==> config.mk <==
export PLATFORM = asap7
export DESIGN_NAME = sn74xx93_counter
export DESIGN_NICKNAME = d
export VERILOG_FILES = /design/src/rtl/sn74xx93_counter.sv
export SDC_FILE = /design/constraint.sdc
export NUM_CORES = 1
export LEC_CHECK = 0
export BUFFER_PORTS_ARGS = -buffer_cell BUFx4_ASAP7_75t_R
export CELL_PAD_IN_SITES_DETAIL_PLACEMENT = 0
export CELL_PAD_IN_SITES_GLOBAL_PLACEMENT = 1
export CORE_AREA = 2 2 6.1 6.3
export CORNER = BC
export DETAILED_ROUTE_END_ITERATION = 10
export DIE_AREA = 0 0 8.1 8.3
export GPL_ROUTABILITY_DRIVEN = 1
export PLACE_DENSITY = 0.59
export SYNTH_ARGS = -nofsm -noshare
export SYNTH_HDL_FRONTEND = slang
export SYNTH_SLANG_ARGS = --single-unit
==> constraint.sdc <==
# times in ps, capacitances in fF
create_clock -name clk -period 120 [get_ports clk]
set_clock_uncertainty 5 [all_clocks]
set_input_delay 24 -clock clk [delete_from_list [all_inputs] [get_ports clk]]
set_output_delay 24 -clock clk [all_outputs]
set_load 10 [all_outputs]
==> src/rtl/sn74xx93_counter.sv <==
// sn74xx93_counter
//   Clock-synchronous equivalent of the 74xx93 4-bit ripple binary counter.
//   It has two independent sections. The A section divides by 2 (clka -> outa).
//   The B section divides by 2^WIDTH_B (clkb -> outb).
//   Each section advances on a falling edge of its count pin. The pins are
//   sampled on the rising edge of clk.
//   Tie outa to clkb externally to get a divide-by-16 counter with {outb,outa}
//   as the count.
//
//   Optional build macro: SN74XX93_SYNC_EN
//     When it is defined, clka and clkb each pass through a 2-flop
//     synchronizer before edge detection. The pins may then be asynchronous to
//     clk, and the outputs update 2 clk cycles later.
//
// Ports
//   clk   in   1        system clock, rising edge
//   r0    in   1        reset gate 1; r0 & r1 clears the counter asynchronously
//   r1    in   1        reset gate 2
//   clka  in   1        A-section count pin, counts on 1->0
//   clkb  in   1        B-section count pin, counts on 1->0
//   outa  out  1        A-section state (QA)
//   outb  out  WIDTH_B  B-section state (outb[0] = QB, LSB)

module sn74xx93_counter #(
  parameter int unsigned WIDTH_B = 3
) (
  input  logic               clk,
  input  logic               r0,
  input  logic               r1,
  input  logic               clka,
  input  logic               clkb,
  output logic               outa,
  output logic [WIDTH_B-1:0] outb
);

  // Both reset gates must be high, as on the TTL part.
  logic rst;
  assign rst = r0 & r1;

  logic a_smp;
  logic b_smp;

`ifdef SN74XX93_SYNC_EN
  logic [1:0] a_sync_q;
  logic [1:0] b_sync_q;

  always_ff @(posedge clk or posedge rst) begin
    if (rst) begin
      a_sync_q <= 2'b00;
      b_sync_q <= 2'b00;
    end else begin
      a_sync_q <= {a_sync_q[0], clka};
      b_sync_q <= {b_sync_q[0], clkb};
    end
  end

  assign a_smp = a_sync_q[1];
  assign b_smp = b_sync_q[1];
`else
  assign a_smp = clka;
  assign b_smp = clkb;
`endif

  // The history flops are cleared by reset. A pin must therefore be seen high
  // after reset release before its next low sample can count.
  logic a_hist_q;
  logic b_hist_q;
  logic a_fall;
  logic b_fall;

  always_ff @(posedge clk or posedge rst) begin
    if (rst) begin
      a_hist_q <= 1'b0;
      b_hist_q <= 1'b0;
    end else begin
      a_hist_q <= a_smp;
      b_hist_q <= b_smp;
    end
  end

  assign a_fall = a_hist_q & ~a_smp;
  assign b_fall = b_hist_q & ~b_smp;

  logic               outa_q;
  logic               outa_d;
  logic [WIDTH_B-1:0] outb_q;
  logic [WIDTH_B-1:0] outb_d;

  always_comb begin
    outa_d = outa_q;
    outb_d = outb_q;
    if (a_fall) begin
      outa_d = ~outa_q;
    end
    if (b_fall) begin
      outb_d = outb_q + WIDTH_B'(1);  // wraps modulo 2^WIDTH_B
    end
  end

  always_ff @(posedge clk or posedge rst) begin
    if (rst) begin
      outa_q <= 1'b0;
      outb_q <= '0;
    end else begin
      outa_q <= outa_d;
      outb_q <= outb_d;
    end
  end

  assign outa = outa_q;
  assign outb = outb_q;

endmodule

==> impl_results.md, run 1 <==
* Fmax at 7.59 GHz
* Wl on M2 at 23 µm
* Critical Setup Path Class: reg2out
* M4 Wirelength at 10 µm
* VDD IR max at around 13000 µV
* Pin count of the biggest net entering global routing at 7
* Clock sinks at 6
* First-pass GRT wire length at roughly 120 µm
* Register area at 2.27 µm²
* DR vias at 251
* Max_cap viols at 0
* DP HPWL at around 55 µm
* Critical Path RT at around 91 ps
* Final worst path period share at 110%
* Ys flop type: DFFASRHQNx1
* Setup_tns at -31.4 ps
* Slew at the pin closest to its max-slew limit at slightly below 40 ps
* Ant. Diodes at 0
* Vias per Instance at ~3.3
* Clock slew at reported path FFs at 9 ps
* Die W at 8.10 µm
* Worst EP arrival at 103 ps
* Pre-CTS setup slack at 6.91 ps
* R2R depth at 3
* Num CTS Buffers at 3
* Post-synth top area cell: DFFASRHQNx1
* Vias in the first global route at 283
* Share of layout cells above drive strength 1 at 54.3%
* Yosys reg bits at 6
* Hold/Removal Path Class: in2async
* Final net count at 53
* Status: finished with violations
* DRT Pass-1 Iters at 2
* RSZ-0062 raised after global routing: true
* Clk buf depth at 2
* CTS tree: done
* Multi-input gate area at 1.08 µm²
* # setup viols final at 4
* IO Port Bufs at 8
* Synth top cells by count: DFFASRHQNx1, INVx1, XNOR2x1
* Die Height at approximately 8.3 µm
* Worst Setup End Kind: output pin
* Cells after DPL at 63
* Max_slew headroom at a little under 90%
* Post-Layout Cell Count at 76
* GR Util All Layers at 1.47%
* WL final at 68 µm
* Root Driver: BUFx2
* Initial Util at between 20 and 25%
* Routability cong. at 0.504
* Worst reg-to-reg setup slack at 0.2 ps
* Final hold violation count at 0
* Min Clock Period, post-route at approximately 130 ps
* Sequential-to-total area share from yosys stat at 63.7%
* Post-DR wirelength/cell at 0.895 µm
* Final Max Slew Viols at 0
* Syn_area_per_cell at 0.179 µm²
* Top layer in use: M5
* Leak at about 3.3 nW
* Worst skew pair latency at 26 ps
* Synthesis-to-finish area growth at 89.0%
* Total congestion overflow at 0
* Post-route ant nets at 0
* Startpoint Class: register
* H-tree level count at 1
* Core area at 16.2 µm²
* Ys Warns at 1
* Post-Synthesis Cell Area at between 3 and 4 µm²
* Initial DRC count at 1
* Critical path peak fanout at 3
* Dominant cells by area after synthesis: DFFASRHQNx1, XNOR2x1, INVx1
* DRC errors left at 0
* Violated checks: negative setup slack
* Row cnt at 15
* Most frequent cell after synthesis: DFFASRHQNx1
* Reg2Reg Capture Point: outb[2]
* Final setup margin at -11.8 ps
* R2r startpoint: outb[0]
* Pwr dens at between 60000 and 70000 nW/µm²
* FILL cells at 80
* Synth top area share at 63.7%
* Util after Layout at 41.7%
* Die area at 67.2 µm²
* IO Count at 9
* Mapped Cells at 20
* Post-synth ARST share at between 90% and 100%
* Count of cell types in the netlist at 11
* DR WL M3 at 29 µm
-- cells in the final DEF (no fill, tap or decap) --
| master | n |
|---|---|
| BUFx2 | 5 |
| XNOR2x1 | 2 |
| BUFx3 | 8 |
| NAND2x1 | 1 |
| OR4x1 | 1 |
| BUFx6f | 4 |
| DFFASRHQNx1 | 6 |
| OR3x1 | 1 |
| INVx1 | 2 |
| XNOR2x2 | 1 |
| INVx2 | 2 |
| AND2x2 | 1 |
| OAI21x1 | 1 |
| TIEHIx1 | 6 |
| BUFx4 | 4 |
| NOR2x1 | 1 |
-- layout make-up --
cell class              count  share of cell area (%)
clock buffers               3                    3.24
inverters                   4                    3.02
multi-input cells           9                    16.0
flip-flops and latches      6                    33.7
well taps                  30                    13.0
tie cells                   6                    3.89
repair buffers             18                    27.2
-- per-layer routing --
| metal | up-vias | GRT usage [%] |
|---|---|---|
| M1 | 102 | - |
| M7 | - | 0 |
| M3 | 13 | 2.55 |
| M5 | 0 | 0.622 |
| M4 | 3 | 1.86 |
| M6 | 0 | 0 |
| M2 | 133 | 2.34 |
-- flip-flops by register name, summed over array words and instances, names as in the netlist --
register and flops:
a_hist_q 1, outb 3, outa 1, b_hist_q 1
-- metrics by stage --
stage / hold slack [ps] / cell area (µm²) / total power [mW]
global route: 5.20 / 6.75 / 0.478
CTS: 6.12 / 6.40 / 0.441
floorplan: 9.03 / 3.81 / 0.262
finish: 5.28 / 6.75 / 0.465
detailed placement: 26.2 / 5.50 / 0.315
global placement: 26.1 / 5.50 / 0.314
-- worst max path at each step --
stage,from,to,slack (ps),cells after the start
after floorplan,outb[2],outb[2],2,2
after global placement,outb[0],outb[0],7,2
after detailed placement,outb[0],outb[0],7,2
after CTS,outb[0],outb[0],-18,2
after global routing,outb[0],outb[0],-16,2
final,outb[0],outb[0],-12,2
-- repair_timing --
action / 4_1_cts / 5_1_grt
hold endpoints to repair: 2 / 0
endpoints found under the setup margin: 4 / 5
setup buffers: 4 / 4
gates resized for setup: 9 / 0
cloned: 0 / 0
hold buffers: 2 / 0
pin swaps: 1 / 0
-- where the power goes --
| part | switching [mW] | internal, mW | total [mW] |
|---|---|---|---|
| combinational | 0.137 | 0.144 | 0.280 |
| clock | 0.0265 | 0.0332 | 0.0597 |
| sequential | 0.0159 | 0.109 | 0.125 |
-- kinds of logic (layout without fill, tap and decap cells) --
| kind of cell | Yosys count | count (layout) | share of synthesized area [%] |
|---|---|---|---|
| DFF | 6 | 6 | 63.7 |
| and+or+nand+nor | 5 | 5 | 12.7 |
| other | 1 | 6 | 1.22 |
| AOI/OAI and AO/OA | 1 | 1 | 3.27 |
| buffers and inverters | 4 | 25 | 4.90 |
| xor gates and xnor gates | 3 | 3 | 14.3 |
-- critical path: stages, from the launching register on --
cell and delay (ps):
DFFASRHQNx1 46, INVx1 12, BUFx6f 17
Note: power is estimated with default switching activity, not from simulation.
==> run 2: changes to the inputs <==
==> constraint.sdc (replaced) <==
# times in ps, capacitances in fF
create_clock -name clk -period 120 [get_ports clk]
set_clock_uncertainty 5 [all_clocks]
set_input_delay 30 -clock clk [delete_from_list [all_inputs] [get_ports clk]]
set_output_delay 30 -clock clk [all_outputs]
set_load 10 [all_outputs]
==> impl_results.md, run 2 (synthesis gave the netlist of run 1 again) <==
* Status: finished with violations
* Violated checks: negative setup slack
* DRT Pass-1 Iters at 3 (+1)
* # setup viols final at 5 (+1)
* Max_slew headroom at 87.7% (+0.091 points)
* Vias in the first global route at 274 (-3.2%)
* Hold/Removal Path Class: in2reg
* Final Max Slew Viols at 0 (unchanged)
* H-tree level count at 1 (unchanged)
* Leak at 3.04 nW (-8.4%)
* Initial DRC count at 8 (+7)
* First-pass GRT wire length at 124 µm (+3.3%)
* Pin count of the biggest net entering global routing at 7 (unchanged)
* Fmax at 7.37 GHz (-2.8%)
* Hold path startpoint: clka
* Worst EP arrival at 101 ps (-2 ps)
* Core area at 16.2 µm² (unchanged)
* Vias per Instance at 3.54 (+7.0%)
* DR vias at 251 (unchanged)
* Root Driver: BUFx2
* Final worst path period share at 113% (+3.2 points)
* DP HPWL at 56 µm (+1.1%)
* Share of layout cells above drive strength 1 at 48.8% (-5.6 points)
* RSZ-0062 raised after global routing: true
* Row cnt at 15 (unchanged)
* Die W at 8.10 µm (unchanged)
* Worst Setup End Kind: output pin
* Power Total at 0.441 mW (-5.2%)
* Number of flip-flops in the largest register at 3 (unchanged)
* Hold path depth at 1
* Final hold violation count at 0 (unchanged)
* Synthesis-to-finish area growth at 77.6%
* Final net count at 48 (-9.4%)
* Critical Setup Path Class: reg2out
* WL final at 71 µm (+4.4%)
* Startpoint Class: register
* Clock sinks at 6 (unchanged)
* CTS tree: done
* Final setup margin at -15.6 ps (-3.81 ps)
* Worst skew pair latency at 26 ps (about the same)
* Max_cap viols at 0 (unchanged)
* Num CTS Buffers at 3 (unchanged)
* R2R depth at 3 (unchanged)
* Pwr dens at 69500 nW/µm² (+0.94%)
* DRC errors left at 0 (unchanged)
* GR Util All Layers at 1.56% (+0.083 points)
* Most frequent cells in the layout: DFFASRHQNx1, TIEHIx1, BUFx3
* Initial Util at 22.1% (unchanged)
* Die Height at 8.30 µm (unchanged)
* IO Count at 9 (unchanged)
* Routability cong. at 0.499 (-0.99%)
* Min Clock Period, post-route at 136 ps (+3.81 ps)
* R2r startpoint: outb[1]
* Clk buf depth at 2 (unchanged)
* Slew at the pin closest to its max-slew limit at 39.4 ps (-0.291 ps)
* Die area at 67.2 µm² (unchanged)
* Critical Path RT at 85 ps (-6 ps)
* Ant. Diodes at 0 (unchanged)
* Critical path peak fanout at 2 (-1)
* VDD IR max at 10800 µV (-14%)
* IO Port Bufs at 8 (unchanged)
* CP Launch Point: outb[1]
* Post-Layout Cell Count at 71 (-6.6%)
* Clock slew at reported path FFs at 9 ps (about the same)
* Total congestion overflow at 0 (unchanged)
* Cells after DPL at 64 (+1.6%)
* Post-DR wirelength/cell at 1.00 µm (+12%)
* Post-route ant nets at 0 (unchanged)
run 2: final timing paths:
check / to / slack (ps)
min in group asynchronous: outb[2] / 12
max: outb[1] / -16
max in group asynchronous: outb[1] / 87
max reg2reg: outb[2] / -3
min reg2reg: outb[0] / 47
min: a_hist_q / 4
run 2: critical path, cell delays in order (launching register included):
cell and delay, ps:
DFFASRHQNx1 45, INVx2 11, BUFx6f 17
run 2: cell type report:
class / count / area (µm²)
Tap cell: 30 / 0.875
Sequential cell: 6 / 2.27
Multi-Input combinational cell: 9 / 1.08
Timing Repair Buffer: 13 / 1.43
Clock buffer: 3 / 0.219
Tie cell: 6 / 0.262
Fill cell: 85 / 9.84
Inverter: 4 / 0.204
run 2: where the power goes:
part	total [mW]	internal (mW)	switching, mW
sequential	0.125	0.109	0.0158
clock	0.0579	0.0331	0.0248
combinational	0.258	0.124	0.134
run 2: per-stage QoR:
| step | TNS, ps | utilization, % | setup slack (ps) | area, µm² | hold WS [ps] |
|---|---|---|---|---|---|
| after floorplan | 0 | - | 0.546 | 3.81 | 15.0 |
| after global placement | 0 | 34.5 | 0.982 | 5.58 | 32.1 |
| after detailed placement | 0 | 34.5 | 0.686 | 5.58 | 32.2 |
| after CTS | -54.5 | 38.1 | -16.3 | 6.17 | 4.19 |
| after global routing | -70.0 | 39.2 | -18.4 | 6.34 | 3.50 |
| final | -55.0 | 39.2 | -15.6 | 6.34 | 4.42 |
run 2: repair_timing:
action                                  CTS  global route
endpoints found under the setup margin    4             5
hold buffers                              0             0
setup buffers                             2             2
pin swaps                                 0             0
gates resized for setup                   9             0
run 2: routing by layer:
| metal | up-vias | wire length [µm] | global-route usage (%) |
|---|---|---|---|
| M1 | 93 | - | - |
| M7 | - | 0 | 0 |
| M5 | 0 | 4 | 0.498 |
| M2 | 134 | 19 | 2.29 |
| M6 | 0 | 0 | 0 |
| M4 | 5 | 14 | 2.40 |
| M3 | 19 | 33 | 2.65 |
==> run 3: changes to the inputs <==
Settings changed: GPL_TIMING_DRIVEN from default to 0.
==> impl_results.md, run 3 (synthesis gave the netlist of run 1 again) <==
* CTS tree: done
* Row cnt at 15 (unchanged)
* Routability cong. at 0.493 (-1.0%)
* Num CTS Buffers at 3 (unchanged)
* Setup_tns at -52.4 ps (+2.68 ps)
* RSZ-0062 raised after global routing: true
* Vias per Instance at 3.45 (-2.4%)
* Critical Setup Path Class: reg2out
* Total congestion overflow at 0 (unchanged)
* Pin count of the biggest net entering global routing at 7 (unchanged)
* Worst hold endpoint: a_hist_q
* FILL cells at 87 (+2.4%)
* Critical Path RT at 85 ps (about the same)
* Final worst path period share at 113% (+0.25 points)
* Number of flip-flops in the largest register at 3 (unchanged)
* Initial Util at 22.1% (unchanged)
* Final hold violation count at 0 (unchanged)
* Clock slew at reported path FFs at 9 ps (about the same)
* CP Cell Sequence: INVx2 > BUFx6f
* Die W at 8.10 µm (unchanged)
* Violated checks: negative setup slack
* Post-route ant nets at 0 (unchanged)
* H-tree level count at 1 (unchanged)
* Reg2Reg Capture Point: outb[2]
* Hold path startpoint: clka
* Pwr dens at 68500 nW/µm² (-1.5%)
* Register area at 2.27 µm² (unchanged)
* Max_cap viols at 0 (unchanged)
* Die area at 67.2 µm² (unchanged)
* DRC errors left at 0 (unchanged)
* Slowest CP cell: DFFASRHQNx1
* Post-Layout Cell Count at 71 (unchanged)
* Final setup margin at -15.9 ps (-0.296 ps)
* CP Launch Point: outb[1]
* Root Driver: BUFx2
* Hold/Removal Path Class: in2reg
* VDD IR max at 11600 µV (+7.7%)
* Core area at 16.2 µm² (unchanged)
* Top Usage Layer GRT: M2
* Synthesis-to-finish area growth at 77.6% (unchanged)
* CP max stage delay at 46 ps (about the same)
* Worst skew pair latency at 26 ps (about the same)
* Max_slew headroom at 87.7% (about the same)
* Die Height at 8.30 µm (unchanged)
* Routing usage on M4 at 1.68% (-0.72 points)
* Clk buf depth at 2 (unchanged)
* Vias in the first global route at 290 (+5.8%)
* First-pass GRT wire length at 118 µm (-4.8%)
* Leak at 3.04 nW (about the same)
* Startpoint Class: register
* Most frequent cells in the layout: DFFASRHQNx1, TIEHIx1, BUFx3
* Placed Area at 5.50 µm² (-1.6%)
* R2r startpoint: outb[0]
* DP HPWL at 55.2 µm (-1.4%)
* Status: finished with violations
* GR Util All Layers at 1.49% (-0.063 points)
* Share of layout cells above drive strength 1 at 48.8% (unchanged)
* Worst Setup End Kind: output pin
* Cells after DPL at 63 (-1.6%)
* Fmax at 7.36 GHz (-0.22%)
* Multi-input gate area at 1.08 µm² (unchanged)
* Final Max Slew Viols at 0 (unchanged)
* Clock sinks at 6 (unchanged)
* Worst reg-to-reg setup slack at 1 ps (+4 ps)
* R2R depth at 3 (unchanged)
* Final net count at 48 (unchanged)
* M3 Use GR at 2.14% (-0.51 points)
* Critical path peak fanout at 2 (unchanged)
* # setup viols final at 4 (-1)
* Initial DRC count at 1 (-7)
* Slew at the pin closest to its max-slew limit at 39.4 ps (+0.0107 ps)
* IO Count at 9 (unchanged)
* M2 usage at 2.55% (+0.26 points)
* Final Cell Area at 6.34 µm² (unchanged)
* WL final at 70 µm (-1.4%)
* Worst EP arrival at 101 ps (about the same)
* IO Port Bufs at 8 (unchanged)
* DRT Pass-1 Iters at 2 (-1)
* Min Clock Period, post-route at 136 ps (+0.296 ps)
* DR vias at 245 (-2.4%)
* Hold path depth at 1 (unchanged)
* Post-DR wirelength/cell at 0.986 µm (-1.4%)
* Ant. Diodes at 0 (unchanged)
==> run 3: final cells by class <==
| cell class | instances | area share (%) |
|---|---|---|
| Multi-Input combinational cell | 9 | 17.0 |
| Clock buffer | 3 | 3.45 |
| Sequential cell | 6 | 35.9 |
| Tie cell | 6 | 4.14 |
| Inverter | 4 | 3.22 |
| Timing Repair Buffer | 13 | 22.5 |
| Tap cell | 30 | 13.8 |
==> run 3: power breakdown <==
group | internal, mW | switching [mW]
sequential | 0.109 | 0.0157
clock | 0.0332 | 0.0263
combinational | 0.119 | 0.131
total | 0.261 | 0.173
==> run 3: how the worst max path moves through the flow <==
stage / to / slack (ps) / depth (start not counted)
after floorplan: outb[0] / 0.5 / 1
after global placement: outb[0] / -0.1 / 2
after detailed placement: outb[0] / -0.07 / 2
after CTS: outb[1] / -16 / 2
after global routing: outb[1] / -19 / 2
final: outb[1] / -16 / 2
==> run 3: critical path: cells and delay by family, from the launching register on <==
kind | cells | cell delay, ps
buf+inv | 2 | 28
flops | 1 | 46
==> run 3: timing repair <==
action / 4_1_cts / 5_1_grt
setup buffers: 4 / 1
endpoints found under the setup margin: 4 / 5
hold buffers: 0 / 0
gates resized for setup: 9 / 0
pin swaps: 0 / 0
==> run 3: per-stage QoR <==
| stage | hold WS [ps] | util (%) | setup slack, ps | total power, mW |
|---|---|---|---|---|
| 4_1_cts | 3.72 | 38.6 | -15.9 | 0.433 |
| 3_3_place_gp | 32.1 | 34.0 | -0.150 | 0.314 |
| 6_report | 4.16 | 39.2 | -15.9 | 0.434 |
| 3_5_place_dp | 32.2 | 34.0 | -0.0726 | 0.315 |
| 5_1_grt | 2.72 | 39.2 | -19.4 | 0.448 |
| 2_1_floorplan | 15.0 | - | 0.546 | 0.262 |
==> run 3: per-layer routing <==
layer  wire, µm  up-vias
M1            -       92
M5            7        0
M6            0        0
M4           11        6
M7            0        -
M2           24      133
M3           26       14
